File: config.mk
export PLATFORM = asap7
export DESIGN_NAME = clock_set_controller_flat
export DESIGN_NICKNAME = d
export VERILOG_FILES = /design/src/rtl/clock_set_controller_if.sv /design/src/rtl/clock_set_controller.sv /design/src/flat_wrapper.sv
export SDC_FILE = /design/constraint.sdc
export NUM_CORES = 1
export LEC_CHECK = 0
export ABC_AREA = 1
export BUFFER_PORTS_ARGS = -buffer_cell BUFx2_ASAP7_75t_R
export CAP_MARGIN = 20
export CELL_PAD_IN_SITES_DETAIL_PLACEMENT = 1
export CELL_PAD_IN_SITES_GLOBAL_PLACEMENT = 2
export CORE_MARGIN = 1.5
export CORE_UTILIZATION = 37
export CORNER = WC
export DETAILED_ROUTE_END_ITERATION = 8
export PLACE_DENSITY = 0.75
export REMOVE_ABC_BUFFERS = 1
export SLEW_MARGIN = 20
export SYNTH_ARGS = -nofsm -noshare
export SYNTH_HDL_FRONTEND = slang
export SYNTH_SLANG_ARGS = --single-unit
File: constraint.sdc
# times in ps, capacitances in fF
create_clock -name i_Clock -period 445 [get_ports i_Clock]
set_clock_uncertainty 15 [all_clocks]
set_input_delay 22.25 -clock i_Clock [delete_from_list [all_inputs] [get_ports i_Clock]]
set_output_delay 22.25 -clock i_Clock [all_outputs]
set_load 1 [all_outputs]
File: src/rtl/clock_set_controller_if.sv
// Button/tick inputs and counter/display controls of the time-setting sequencer.
// The controller takes the slave view; the producer of ticks and buttons takes the master view.
interface clock_set_controller_if;
  logic       i_Tick;
  logic       i_Button_Set_Pulse;
  logic       i_Button_Up_Level;
  logic       o_Counters_Reset;
  logic       o_Enable_Increment;
  logic [2:0] o_Counters_Enable_Count;
  logic [1:0] o_Display_Enable_Digits;
  logic       o_Display_Enable_Dot;
  logic [1:0] o_Mode;

  modport master (
    output i_Tick,
    output i_Button_Set_Pulse,
    output i_Button_Up_Level,
    input  o_Counters_Reset,
    input  o_Enable_Increment,
    input  o_Counters_Enable_Count,
    input  o_Display_Enable_Digits,
    input  o_Display_Enable_Dot,
    input  o_Mode
  );

  modport slave (
    input  i_Tick,
    input  i_Button_Set_Pulse,
    input  i_Button_Up_Level,
    output o_Counters_Reset,
    output o_Enable_Increment,
    output o_Counters_Enable_Count,
    output o_Display_Enable_Digits,
    output o_Display_Enable_Dot,
    output o_Mode
  );
endinterface

File: src/rtl/clock_set_controller.sv
// Time-setting sequencer: mode select, Up single-step plus hold-to-repeat, blink masks, inactivity timeout.
// Latency: all outputs registered, one cycle after the sampled event; no backpressure, inputs are strobes/levels.
module clock_set_controller #(
  parameter int unsigned REPEAT_DELAY  = 512,
  parameter int unsigned REPEAT_RATE   = 128,
  parameter int unsigned TIMEOUT_TICKS = 10240
) (
  input  logic                  i_Clock,
  input  logic                  i_Reset,
  clock_set_controller_if.slave bus
);

  localparam int unsigned RPT_MAX = (REPEAT_DELAY > REPEAT_RATE) ? REPEAT_DELAY : REPEAT_RATE;
  localparam int          RPT_W   = $clog2(RPT_MAX + 1);
  localparam int          TO_W    = $clog2(TIMEOUT_TICKS + 1);

  localparam logic [RPT_W-1:0] DELAY_CMP = RPT_W'(REPEAT_DELAY);
  localparam logic [RPT_W-1:0] RATE_CMP  = RPT_W'(REPEAT_RATE);
  localparam logic [TO_W-1:0]  TO_LAST   = TO_W'(TIMEOUT_TICKS - 1);

  typedef enum logic [1:0] {
    RUN      = 2'b00,
    SET_HOUR = 2'b01,
    SET_MIN  = 2'b10
  } mode_e;

  mode_e            state;
  mode_e            state_next;
  logic             up_prev;
  logic             arm;
  logic [RPT_W-1:0] rpt_cnt;
  logic             rpt_phase;
  logic [TO_W-1:0]  to_cnt;

  logic             counters_reset_q;
  logic             enable_increment_q;
  logic [2:0]       count_en_q;
  logic [1:0]       digits_q;
  logic             dot_q;

  logic             tick;
  logic             set_pulse;
  logic             up;
  logic             in_set;
  logic             up_rise;
  logic             hold_ok;
  logic             timeout_hit;
  logic             state_change;
  logic [RPT_W-1:0] rpt_inc;
  logic [RPT_W-1:0] rpt_thr;
  logic             rpt_hit;
  logic             inc_next;
  logic             counters_reset_next;
  logic [2:0]       count_en_next;
  logic [1:0]       digits_next;
  logic             dot_next;

  assign tick      = bus.i_Tick;
  assign set_pulse = bus.i_Button_Set_Pulse;
  assign up        = bus.i_Button_Up_Level;

  always_comb begin
    in_set      = (state == SET_HOUR) || (state == SET_MIN);
    up_rise     = up & ~up_prev;
    // A hold only counts when Up was seen released in this mode (arm), so a
    // press carried across a mode change never increments the new counter.
    hold_ok     = in_set & ~set_pulse & up & arm;
    timeout_hit = in_set & ~set_pulse & ~up & tick & (to_cnt == TO_LAST);
    rpt_inc     = rpt_cnt + RPT_W'(1);
    rpt_thr     = rpt_phase ? RATE_CMP : DELAY_CMP;
    rpt_hit     = hold_ok & ~up_rise & tick & (rpt_inc == rpt_thr);
    inc_next    = ((hold_ok & up_rise) | rpt_hit) & ~enable_increment_q;
    counters_reset_next = (state == SET_MIN) & set_pulse;
  end

  always_comb begin
    state_next = RUN;
    case (state)
      RUN:      state_next = set_pulse ? SET_HOUR : RUN;
      SET_HOUR: state_next = set_pulse ? SET_MIN  : SET_HOUR;
      SET_MIN:  state_next = set_pulse ? RUN      : SET_MIN;
      default:  state_next = RUN;
    endcase
    if (timeout_hit) begin
      state_next = RUN;
    end
    state_change = (state_next != state);
  end

  always_comb begin
    count_en_next = 3'b001;
    digits_next   = 2'b00;
    dot_next      = 1'b1;
    case (state_next)
      SET_HOUR: begin
        count_en_next = 3'b100;
        digits_next   = 2'b10;
        dot_next      = 1'b0;
      end
      SET_MIN: begin
        count_en_next = 3'b010;
        digits_next   = 2'b01;
        dot_next      = 1'b0;
      end
      default: begin
        count_en_next = 3'b001;
        digits_next   = 2'b00;
        dot_next      = 1'b1;
      end
    endcase
  end

  always_ff @(posedge i_Clock or posedge i_Reset) begin
    if (i_Reset) begin
      state              <= RUN;
      counters_reset_q   <= 1'b0;
      enable_increment_q <= 1'b0;
      count_en_q         <= 3'b001;
      digits_q           <= 2'b00;
      dot_q              <= 1'b1;
    end else begin
      state              <= state_next;
      counters_reset_q   <= counters_reset_next;
      enable_increment_q <= inc_next;
      count_en_q         <= count_en_next;
      digits_q           <= digits_next;
      dot_q              <= dot_next;
    end
  end

  always_ff @(posedge i_Clock or posedge i_Reset) begin
    if (i_Reset) begin
      up_prev <= 1'b0;
      arm     <= 1'b0;
    end else begin
      up_prev <= up;
      if (state_change) begin
        arm <= 1'b0;
      end else if (!up) begin
        arm <= 1'b1;
      end
    end
  end

  // Repeat counter measures ticks toward the first pulse (REPEAT_DELAY), then
  // restarts and measures the gap between later pulses (REPEAT_RATE).
  always_ff @(posedge i_Clock or posedge i_Reset) begin
    if (i_Reset) begin
      rpt_cnt   <= '0;
      rpt_phase <= 1'b0;
    end else if (!hold_ok || up_rise || state_change) begin
      rpt_cnt   <= '0;
      rpt_phase <= 1'b0;
    end else if (tick) begin
      if (rpt_inc == rpt_thr) begin
        rpt_cnt   <= '0;
        rpt_phase <= 1'b1;
      end else begin
        rpt_cnt   <= rpt_inc;
      end
    end
  end

  always_ff @(posedge i_Clock or posedge i_Reset) begin
    if (i_Reset) begin
      to_cnt <= '0;
    end else if (!in_set || set_pulse || up || state_change) begin
      to_cnt <= '0;
    end else if (tick) begin
      to_cnt <= to_cnt + TO_W'(1);
    end
  end

  assign bus.o_Mode                  = state;
  assign bus.o_Counters_Reset        = counters_reset_q;
  assign bus.o_Enable_Increment      = enable_increment_q;
  assign bus.o_Counters_Enable_Count = count_en_q;
  assign bus.o_Display_Enable_Digits = digits_q;
  assign bus.o_Display_Enable_Dot    = dot_q;

endmodule
File: src/flat_wrapper.sv
// flat-port wrapper written by rule: the top's interface ports become plain ports
module clock_set_controller_flat 
#(
  parameter int unsigned REPEAT_DELAY  = 512,
  parameter int unsigned REPEAT_RATE   = 128,
  parameter int unsigned TIMEOUT_TICKS = 10240
)
  (i_Clock, i_Reset, bus_i_Tick, bus_i_Button_Set_Pulse, bus_i_Button_Up_Level, bus_o_Counters_Reset, bus_o_Enable_Increment, bus_o_Counters_Enable_Count, bus_o_Display_Enable_Digits, bus_o_Display_Enable_Dot, bus_o_Mode);
  clock_set_controller_if bus_i ();
  input  logic i_Clock;
  input  logic i_Reset;
  input wire logic [$bits(bus_i.i_Tick)-1:0] bus_i_Tick;
  input wire logic [$bits(bus_i.i_Button_Set_Pulse)-1:0] bus_i_Button_Set_Pulse;
  input wire logic [$bits(bus_i.i_Button_Up_Level)-1:0] bus_i_Button_Up_Level;
  output wire logic [$bits(bus_i.o_Counters_Reset)-1:0] bus_o_Counters_Reset;
  output wire logic [$bits(bus_i.o_Enable_Increment)-1:0] bus_o_Enable_Increment;
  output wire logic [$bits(bus_i.o_Counters_Enable_Count)-1:0] bus_o_Counters_Enable_Count;
  output wire logic [$bits(bus_i.o_Display_Enable_Digits)-1:0] bus_o_Display_Enable_Digits;
  output wire logic [$bits(bus_i.o_Display_Enable_Dot)-1:0] bus_o_Display_Enable_Dot;
  output wire logic [$bits(bus_i.o_Mode)-1:0] bus_o_Mode;
  assign bus_i.i_Tick = bus_i_Tick;
  assign bus_i.i_Button_Set_Pulse = bus_i_Button_Set_Pulse;
  assign bus_i.i_Button_Up_Level = bus_i_Button_Up_Level;
  assign bus_o_Counters_Reset = bus_i.o_Counters_Reset;
  assign bus_o_Enable_Increment = bus_i.o_Enable_Increment;
  assign bus_o_Counters_Enable_Count = bus_i.o_Counters_Enable_Count;
  assign bus_o_Display_Enable_Digits = bus_i.o_Display_Enable_Digits;
  assign bus_o_Display_Enable_Dot = bus_i.o_Display_Enable_Dot;
  assign bus_o_Mode = bus_i.o_Mode;
  clock_set_controller #(.REPEAT_DELAY(REPEAT_DELAY), .REPEAT_RATE(REPEAT_RATE), .TIMEOUT_TICKS(TIMEOUT_TICKS)) u_core (.i_Clock(i_Clock), .i_Reset(i_Reset), .bus(bus_i));
endmodule
# --- Word level (Yosys, flattened, before mapping) ---
# Cells that the tools add are included.
word_totals:
  out_inout_bits: 10
  inputBits: 5
  register_bits: 37
  word_cells: 73
classes:
  muxes: 19
  reduce_logical: 14
  eq_ne: 8
  addsub: 2
  bitwise_logic: 19
op_table:
  columns: ["op", "n"]
  rows:
  - ["10-bit 2-to-1 mux", 4]
  - ["14-bit 2-to-1 mux", 2]
  - ["14-bit by 1-bit adder with 14-bit output, second input constant", 1]
  - ["14-bit equality test, second input constant", 1]
  - ["1-bit bitwise AND", 13]
  - ["10-bit by 1-bit adder with 10-bit output, second input constant", 1]
  - ["10-bit equality test", 1]
  - ["1-bit 2-to-1 mux", 7]
  - ["1-bit logical OR", 6]
  - ["2-bit 2-to-1 mux", 3]
  - ["2-bit one-hot mux with 3 select lines", 1]
  - ["3-bit one-hot mux with 2 select lines", 1]
  - ["2-bit nonzero test", 3]
  - ["1-bit inverter", 5]
  - ["2-bit by 1-bit equality test with 1-bit output, second input constant", 2]
  - ["2-bit equality test, second input constant", 2]
  - ["2-bit one-hot mux with 2 select lines", 1]
  - ["1-bit logical NOT", 2]
  - ["2-bit logical NOT", 1]
  - ["2-bit by 1-bit inequality test with 1-bit output, second input constant", 1]
  - ["2-bit inequality test", 1]
  - ["2-bit AND reduction", 1]
  - ["2-bit OR reduction", 1]
  - ["1-bit bitwise OR", 1]

# --- Longest topological paths before layout ---
# Gate-level depths: netlist of run 1.
depth:
  ltp_word: 11
  mapped_depth: 11
  mapped_depth_nobuf: 10

# --- Worst setup path before layout of run 1 ---
# OpenSTA, ideal clock, no wires.
synth_path:
  path_type: "reg2reg"
  startpoint: "reg u_core.to_cnt[0]"
  endpoint: "reg u_core.to_cnt[11]"
  stages_incl_launch_ff: 11
  period_less_slack_ps: 446.5
  setup_time_ps: 35.0
  arrival_time_ps: 396.6
  setup_slack_ps: -1.5
  path_buffers: 1
  t_required_ps: 395.0
  cell_sequence: "DFFASRHQNx1 -> NOR2x2 -> NAND2x2 -> NOR2x2 -> NAND2x2 -> NOR2x2 -> NAND2x2 -> INVx3 -> AOI21x1 -> BUFx6f -> AND3x2"
synth_between:
  elab_chain_cells: 6
  word_cells_on_any_way: 9
  classes_between: "add/sub: 1; eq/ne: 2; mux: 3; bitwise: 1; reduce/logical: 2"
synth_rtl:
  columns: ["item", "line_no", "rtl"]
  rows:
  - ["start: declaration", "clock_set_controller.sv:33", "logic [TO_W-1:0] to_cnt;"]
  - ["start signal: assignment", "clock_set_controller.sv:170", "to_cnt <= to_cnt + TO_W'(1);"]
  - ["parallel branches: the longest is 6 deep, another holds 14-bit by 1-bit adder with 14-bit output", null, null]
# Several ways; the timed one is not identified. The select of a mux whose other input is x is not followed.
# A chain may end at the register's enable or synchronous reset.

# --- Worst setup path in the final report of run 1 ---
# Ends and elaborated chain as after synthesis.

==> results.toml, run 1 <==
[floorplan]
fp.coreArea_um2 = 75.6
core.rowCount = 32
ios = 15
die-area_um2 = 140
die_w_um = 11.8
start_util_pct = 38.0
chipHeight_um = 11.8

[detailed_routing]
routed_wl_um = 474
via_count = 1876
ant_nets = 0
drc = 0
drt-wirelength-per-cell_um = 1.35
drt_iter0_markers = 51
routed_via_density = 5.34
first_pass_iters = 2

[worst_setup_path]
path_buf_inv = 2
worstPathCellList = "NOR2x2 -> NAND2x2 -> NOR2x2 -> NAND2x2 -> NOR2x2 -> NAND2x2 -> INVx3 -> AOI21x1 -> BUFx3 -> AND3x2"
end_kind = "flip-flop"
worstSetupStartpointType = "flip-flop"
crit_required_ps = 477
cp_max_fo = 5
slowest_stage = "DFFASRHQNx1"
worstSetupPathType = "flip-flop to flip-flop"
arrival_ps = 462
critPathTopFamily = "simple AND/OR/NAND/NOR gates"
slowest_delay_ps = 107

[clocking]
cts_tree = "done"
clk_pin_slew_worst_paths_ps = 48
clock_latency_ps = 76
cts_buffers = 5
clock_path_buffers = 2
cts_root_buffer = "BUFx2"
clkSinkCount = 32
h-tree-depth = 2

[timing]
slew_violations = 0
clock.fmax_mhz = 2320
setup_viol = 0
hold_slack_ps = 8.44
fin_crit_sh_pct = 96.7
relSlewSlack_pct = 53.8
hold_viol = 0
tightest_slew_ps = 148
setup_tns_ps = 0
fin_crit_ps = 431
rsz0062_at_grt = "true"

[logic_synthesis]
synth_compound_area_share_pct = 13.7
ys_top_cells_by_area = "DFFASRHQNx1 (42%), NAND2x1 (7.0%), INVx1 (5.6%)"
synth_cell_types = 31
netlist_instances = 213
synth_area_um2 = 28.7
yosys_warnings = 1
seq_area_frac_synth_pct = 42.2
synth-adder-area-share_pct = 0
yosysTopAreaCell = "DFFASRHQNx1"
synthXorXnorAreaFrac_pct = 1.12
syn_avg_cell_area_um2 = 0.135
synth-simple-area-share_pct = 33.2
synth_comb_area_leader = "simple AND/OR/NAND/NOR gates"
ys_seq_elements = 32
synth_top_area_share_pct = 42.2

[flow_run]
drv_cap = 0

[placement]
post_dp_cell_area_um2 = 33.3
portBuffers = 14
hpwl_um = 367
gp_congestion = 0.506

[hold_path]
holdCritPathClass = "input port to asynchronous set/reset pin"

[layout]
antenna_cells = 0
register_area_um2 = 12.1
final_area_um2 = 35.3
fillCellCount = 526
drive_gt1_share_pct = 31.7
syn_to_final_growth_pct = 22.7
multi_input_area_um2 = 13.8
nets = 291

[global_routing]
grt_overflow = 0
grt_pass1_wl_um = 797
grt_max_degree = 23
grt_use_total_pct = 4.40
first_global_vias = 1853

[power_and_ir_drop]
p_leak_nw = 359
max-vdd-ir-drop_v = 0.000951
power_density_mw_per_mm2 = 3920

[outcome]
outcome = "finished, final reports clean"
[tightest hold or removal path: stages]
cell and delay, ps:
BUFx2 23, BUFx2 26, BUFx2 28, INVx2 58
[synth_stat cells]
master and count:
AND2x2 10, AND3x1 10, AND3x2 3, AND3x4 5, AND5x1 1, AO21x1 11, AO22x1 1, AOI21x1 8
AOI221x1 1, BUFx2 8, BUFx6f 1, DFFASRHQNx1 32, INVx1 37, INVx2 4, INVx3 1, INVx5 1
NAND2x1 23, NAND2x2 3, NAND3x1 4, NOR2x1 18, NOR2x2 4, NOR3x1 4, OA211x2 2, OA21x2 2
OAI21x1 11, OR2x2 1, OR3x1 3, OR4x1 1, TIEHIx1 1, XNOR2x2 1, XOR2x2 1
[cell type report]
cell class	instances	share of cell area, %
tie	32	3.97
inverter	43	5.79
clock inverter	1	0.207
clock buffer	7	2.03
multi-input combinational	128	39.1
sequential	32	34.4
timing repair buffer	44	9.18
tap	64	5.29
[path summary, 6_finish.rpt]
path,from,endpoint,slack [ps],cells after the start
setup / recovery,u_core.to_cnt[0],u_core.to_cnt[11],14,10
hold / removal,i_Reset,u_core.up_prev,8,4
setup reg to reg,u_core.to_cnt[0],u_core.to_cnt[11],14,10
hold reg to reg,u_core.rpt_cnt[6],u_core.rpt_cnt[6],69,1
max in group asynchronous,i_Reset,u_core.rpt_cnt[0],273,5
min in group i_Clock,bus_i_Button_Set_Pulse,u_core.bus.o_Counters_Reset,12,4
[stage by stage]
stage / std cells / total power [mW] / setup slack (ps) / util (%)
final: 351 / 0.138 / 14.5 / 46.7
after global routing: 351 / 0.145 / -4.19 / 46.7
after CTS: 343 / 0.140 / 3.26 / 45.9
after detailed placement: 327 / 0.0949 / 0.417 / 44.0
after global placement: 327 / 0.0947 / 3.63 / 44.0
after floorplan: 235 / 0.0774 / -31.5 / -
[per-layer routing]
metal	vias up	global-route usage, %	routed length, um
M1	774	-	-
M2	1056	8.89	194
M3	27	9.48	250
M4	19	1.56	15
M5	0	1.43	13
M6	0	0	0
M7	-	0	0
[repair_timing]
action / 4_1_cts / 5_1_grt
hold buffers: 8 / 1
gates resized for setup: 2 / 0
pin swaps: 0 / 2
cloned: 0 / 0
hold endpoints to repair: 29 / 1
setup buffers: 0 / 7
endpoints found under the setup margin: 3 / 10
[registers in the layout, summed over array words and instances, names as in the netlist]
register and count:
u_core.arm 1, u_core.up_prev 1, u_core.bus.o_Mode 1, u_core.to_cnt 14, u_core.bus.o_Enable_Increment 1, u_core.bus.o_Counters_Reset 1
u_core.bus.o_Counters_Enable_Count 2, u_core.rpt_cnt 10, u_core.rpt_phase 1
[where the power goes]
part	leakage [nW]	internal (mW)	total, mW	switching [mW]
sequential	60.1	0.0461	0.0494	0.00332
clock	12.4	0.0215	0.0441	0.0226
combinational	287	0.0207	0.0446	0.0236
total	359	0.0882	0.138	0.0495
[cell families after synthesis]
| group | after synthesis |
|---|---|
| and+or+nand+nor | 90 |
| buffers and inverters | 52 |
| AOI/OAI and AO/OA | 36 |
| DFF | 32 |
| xor gates and xnor gates | 2 |
| other | 1 |
[cells in the final DEF (no fill, tap or decap)]
master | netlist | final
XNOR2x2 | 1 | 1
OR4x1 | 1 | 1
AND3x1 | 10 | 10
TIEHIx1 | 1 | 32
AOI21x1 | 8 | 8
AO21x1 | 11 | 11
BUFx2 | 8 | 47
XOR2x2 | 1 | 1
OAI21x1 | 11 | 11
OA21x2 | 2 | 2
INVx1 | 37 | 36
AND2x2 | 10 | 10
OR2x2 | 1 | 1
INVx2 | 4 | 5
NAND3x1 | 4 | 4
BUFx3 | 0 | 2
NAND2x1 | 23 | 23
AO22x1 | 1 | 1
NOR2x1 | 18 | 18
INVx5 | 1 | 1
AOI221x1 | 1 | 1
AND3x4 | 5 | 5
BUFx8 | 0 | 2
NOR2x2 | 4 | 4
NOR3x1 | 4 | 4
NAND2x2 | 3 | 3
DFFASRHQNx1 | 32 | 32
AND5x1 | 1 | 1
OA211x2 | 2 | 2
INVx3 | 1 | 2
OR3x1 | 3 | 3
AND3x2 | 3 | 3
Power figures use the tool's default switching activity.
==> run 2: changes to the inputs <==
Settings changed: ABC_AREA 1 to not set, PLACE_DENSITY 0.75 to 0.74.
==> run 2 against run 1 <==
Combinational power up 5.4%. Setup slack improved by 15 ps. Routed wire length grew 1.7%. First-iteration DRC count down 37%. Non-clock buffer count down 11.
==> results.toml, run 2 <==
[outcome]
outcome = "finished, final reports clean"

[logic_synthesis]
synth_area_um2 = 25.5
synth.most_common_cell = "DFFASRHQNx1"
ys_top_cells_by_area = "DFFASRHQNx1 (48%), AND3x1 (4.1%), INVx1 (3.6%)"
ys_seq_elements = 32
yosys_warnings = 1
yosysTopAreaCell = "DFFASRHQNx1"
synth_commonest_cells = "DFFASRHQNx1 (32), INVx1 (21), AND3x1 (12)"
seq_area_frac_synth_pct = 47.5
netlist_instances = 171
async_flop_share_pct = 100
synth-main-ff-cell = "DFFASRHQNx1"
synth_cell_types = 30
syn_avg_cell_area_um2 = 0.149
synth_top_area_share_pct = 47.5

[clocking]
clock_path_buffers = 2
cts_root_buffer = "BUFx2"
cts_tree = "done"
clock_latency_ps = 75
cts_buffers = 5
h-tree-depth = 2
clk_pin_slew_worst_paths_ps = 47
clkSinkCount = 32

[layout]
top_register = "u_core.to_cnt"
final_area_um2 = 30.7
antenna_cells = 0
final_cell_mix = "BUFx2 (40), DFFASRHQNx1 (32), TIEHIx1 (32), INVx1 (20), AND3x1 (12)"
largest_reg_flops = 14
drive_gt1_share_pct = 33.3
nets = 235
final_common_cell = "BUFx2"
syn_to_final_growth_pct = 20.4

[power_and_ir_drop]
internal-power_mw = 0.0873
clkPwrFrac_pct = 29.4
combPwrFrac_pct = 34.7
p_leak_nw = 282
p_seq_share_pct = 35.9
p_sw_share_pct = 35.4
max-vdd-ir-drop_v = 0.00116
power_density_mw_per_mm2 = 4410
power.switching_mw = 0.0479

[timing]
relSlewSlack_pct = 60.6
rsz0062_at_grt = "false"
setup_tns_ps = 0
setup_viol = 0
tightest_slew_ps = 126
hold_viol = 0
slew_violations = 0
clock.fmax_mhz = 2410
fin_crit_ps = 415
fin_crit_sh_pct = 93.3

[floorplan]
fp.coreArea_um2 = 66.9
die-area_um2 = 128
core.rowCount = 30
ios = 15
chipHeight_um = 11.3
start_util_pct = 38.1
die_w_um = 11.3

[detailed_routing]
ant_nets = 0
via_count = 1763
drt-wirelength-per-cell_um = 1.66
first_pass_iters = 2
drc = 0
routed_wl_um = 482
drt_iter0_markers = 32
routed_via_density = 6.06

[placement]
portBuffers = 14
gp_congestion = 0.504
hpwl_um = 367
post_dp_cell_area_um2 = 29.4

[flow_run]
drv_cap = 0

[global_routing]
grt_use_total_pct = 4.92
grt-busiest-layer = "M3"
grt_use_m3_pct = 10.9
grt_pass1_wl_um = 803
grt_overflow = 0
use_m2_pct = 9.77
first_global_vias = 1726
grt_max_degree = 19
m4_usage_pct = 1.60

[worst_setup_path]
end_kind = "flip-flop"
arrival_ps = 470
cp_max_fo = 6
crit_required_ps = 500
worstSetupPathType = "flip-flop to flip-flop"
worstSetupStartpointType = "flip-flop"

[hold_path]
holdCritPathClass = "input port to flip-flop"
run 2: cell type report:
| type | count | area [um^2] |
|---|---|---|
| Multi-Input combinational cell | 105 | 11.4 |
| Tie cell | 32 | 1.40 |
| Inverter | 21 | 0.933 |
| Clock buffer | 8 | 0.685 |
| Tap cell | 60 | 1.75 |
| Fill cell | 419 | 36.2 |
| Timing Repair Buffer | 33 | 2.41 |
| Sequential cell | 32 | 12.1 |
run 2: worst max-delay path, cell delays in order (launching register included):
cell and delay [ps]:
DFFASRHQNx1 104, OR2x2 48, OR5x1 82, BUFx2 48, OA31x2 51, OA211x2 63
run 2: through the flow:
| stage | cells | utilization (%) | power, mW | setup slack [ps] | hold WS [ps] |
|---|---|---|---|---|---|
| after floorplan | 190 | - | 0.0794 | 17.9 | -11.6 |
| after global placement | 274 | 43.9 | 0.0959 | 44.2 | 22.1 |
| after detailed placement | 274 | 43.9 | 0.0965 | 38.2 | 22.3 |
| after CTS | 290 | 45.8 | 0.137 | 32.7 | 1.77 |
| after global routing | 291 | 45.9 | 0.142 | 23.1 | 8.78 |
| final | 291 | 45.9 | 0.136 | 29.6 | 11.6 |
run 2: cell families after synthesis:
kind of cell              synth area share [%]
other                                    0.171
and+or+nand+nor                           24.8
xor gates and xnor gates                  5.65
AOI/OAI and AO/OA                         14.3
buffers and inverters                     7.54
DFF                                       47.5
run 2: worst paths after layout:
path | from | endpoint | slack [ps] | cells past startpoint
max in group asynchronous | i_Reset | u_core.to_cnt[0] | 248 | 6
setup / recovery | u_core.to_cnt[1] | u_core.to_cnt[11] | 30 | 5
hold / removal | bus_i_Button_Set_Pulse | u_core.bus.o_Counters_Enable_Count[0] | 12 | 4
hold reg to reg | u_core.to_cnt[7] | u_core.to_cnt[7] | 75 | 1
min in group asynchronous | i_Reset | u_core.bus.o_Enable_Increment | 28 | 5
setup reg to reg | u_core.to_cnt[1] | u_core.to_cnt[11] | 30 | 5
run 2: per-layer routing:
metal  wire, um  part of all wire, %
M2          178                   37
M3          266                   55
M4           23                  4.8
M5           14                  2.9
M6            0                    0
M7            0                    0
run 2: power groups by stage:
stage	Combinational, mW	Clock (mW)	Sequential (mW)
2_1_floorplan	0.0273	0	0.0520
3_3_place_gp	0.0461	0	0.0499
3_5_place_dp	0.0464	0	0.0501
4_1_cts	0.0475	0.0409	0.0487
5_1_grt	0.0498	0.0430	0.0489
6_report	0.0470	0.0399	0.0486
run 2: timing repair:
item / in CTS / in global routing
endpoints found under the hold margin: 25 / 4
hold buffers: 8 / 1
setup buffers: 0 / 0
resized for setup: 0 / 0
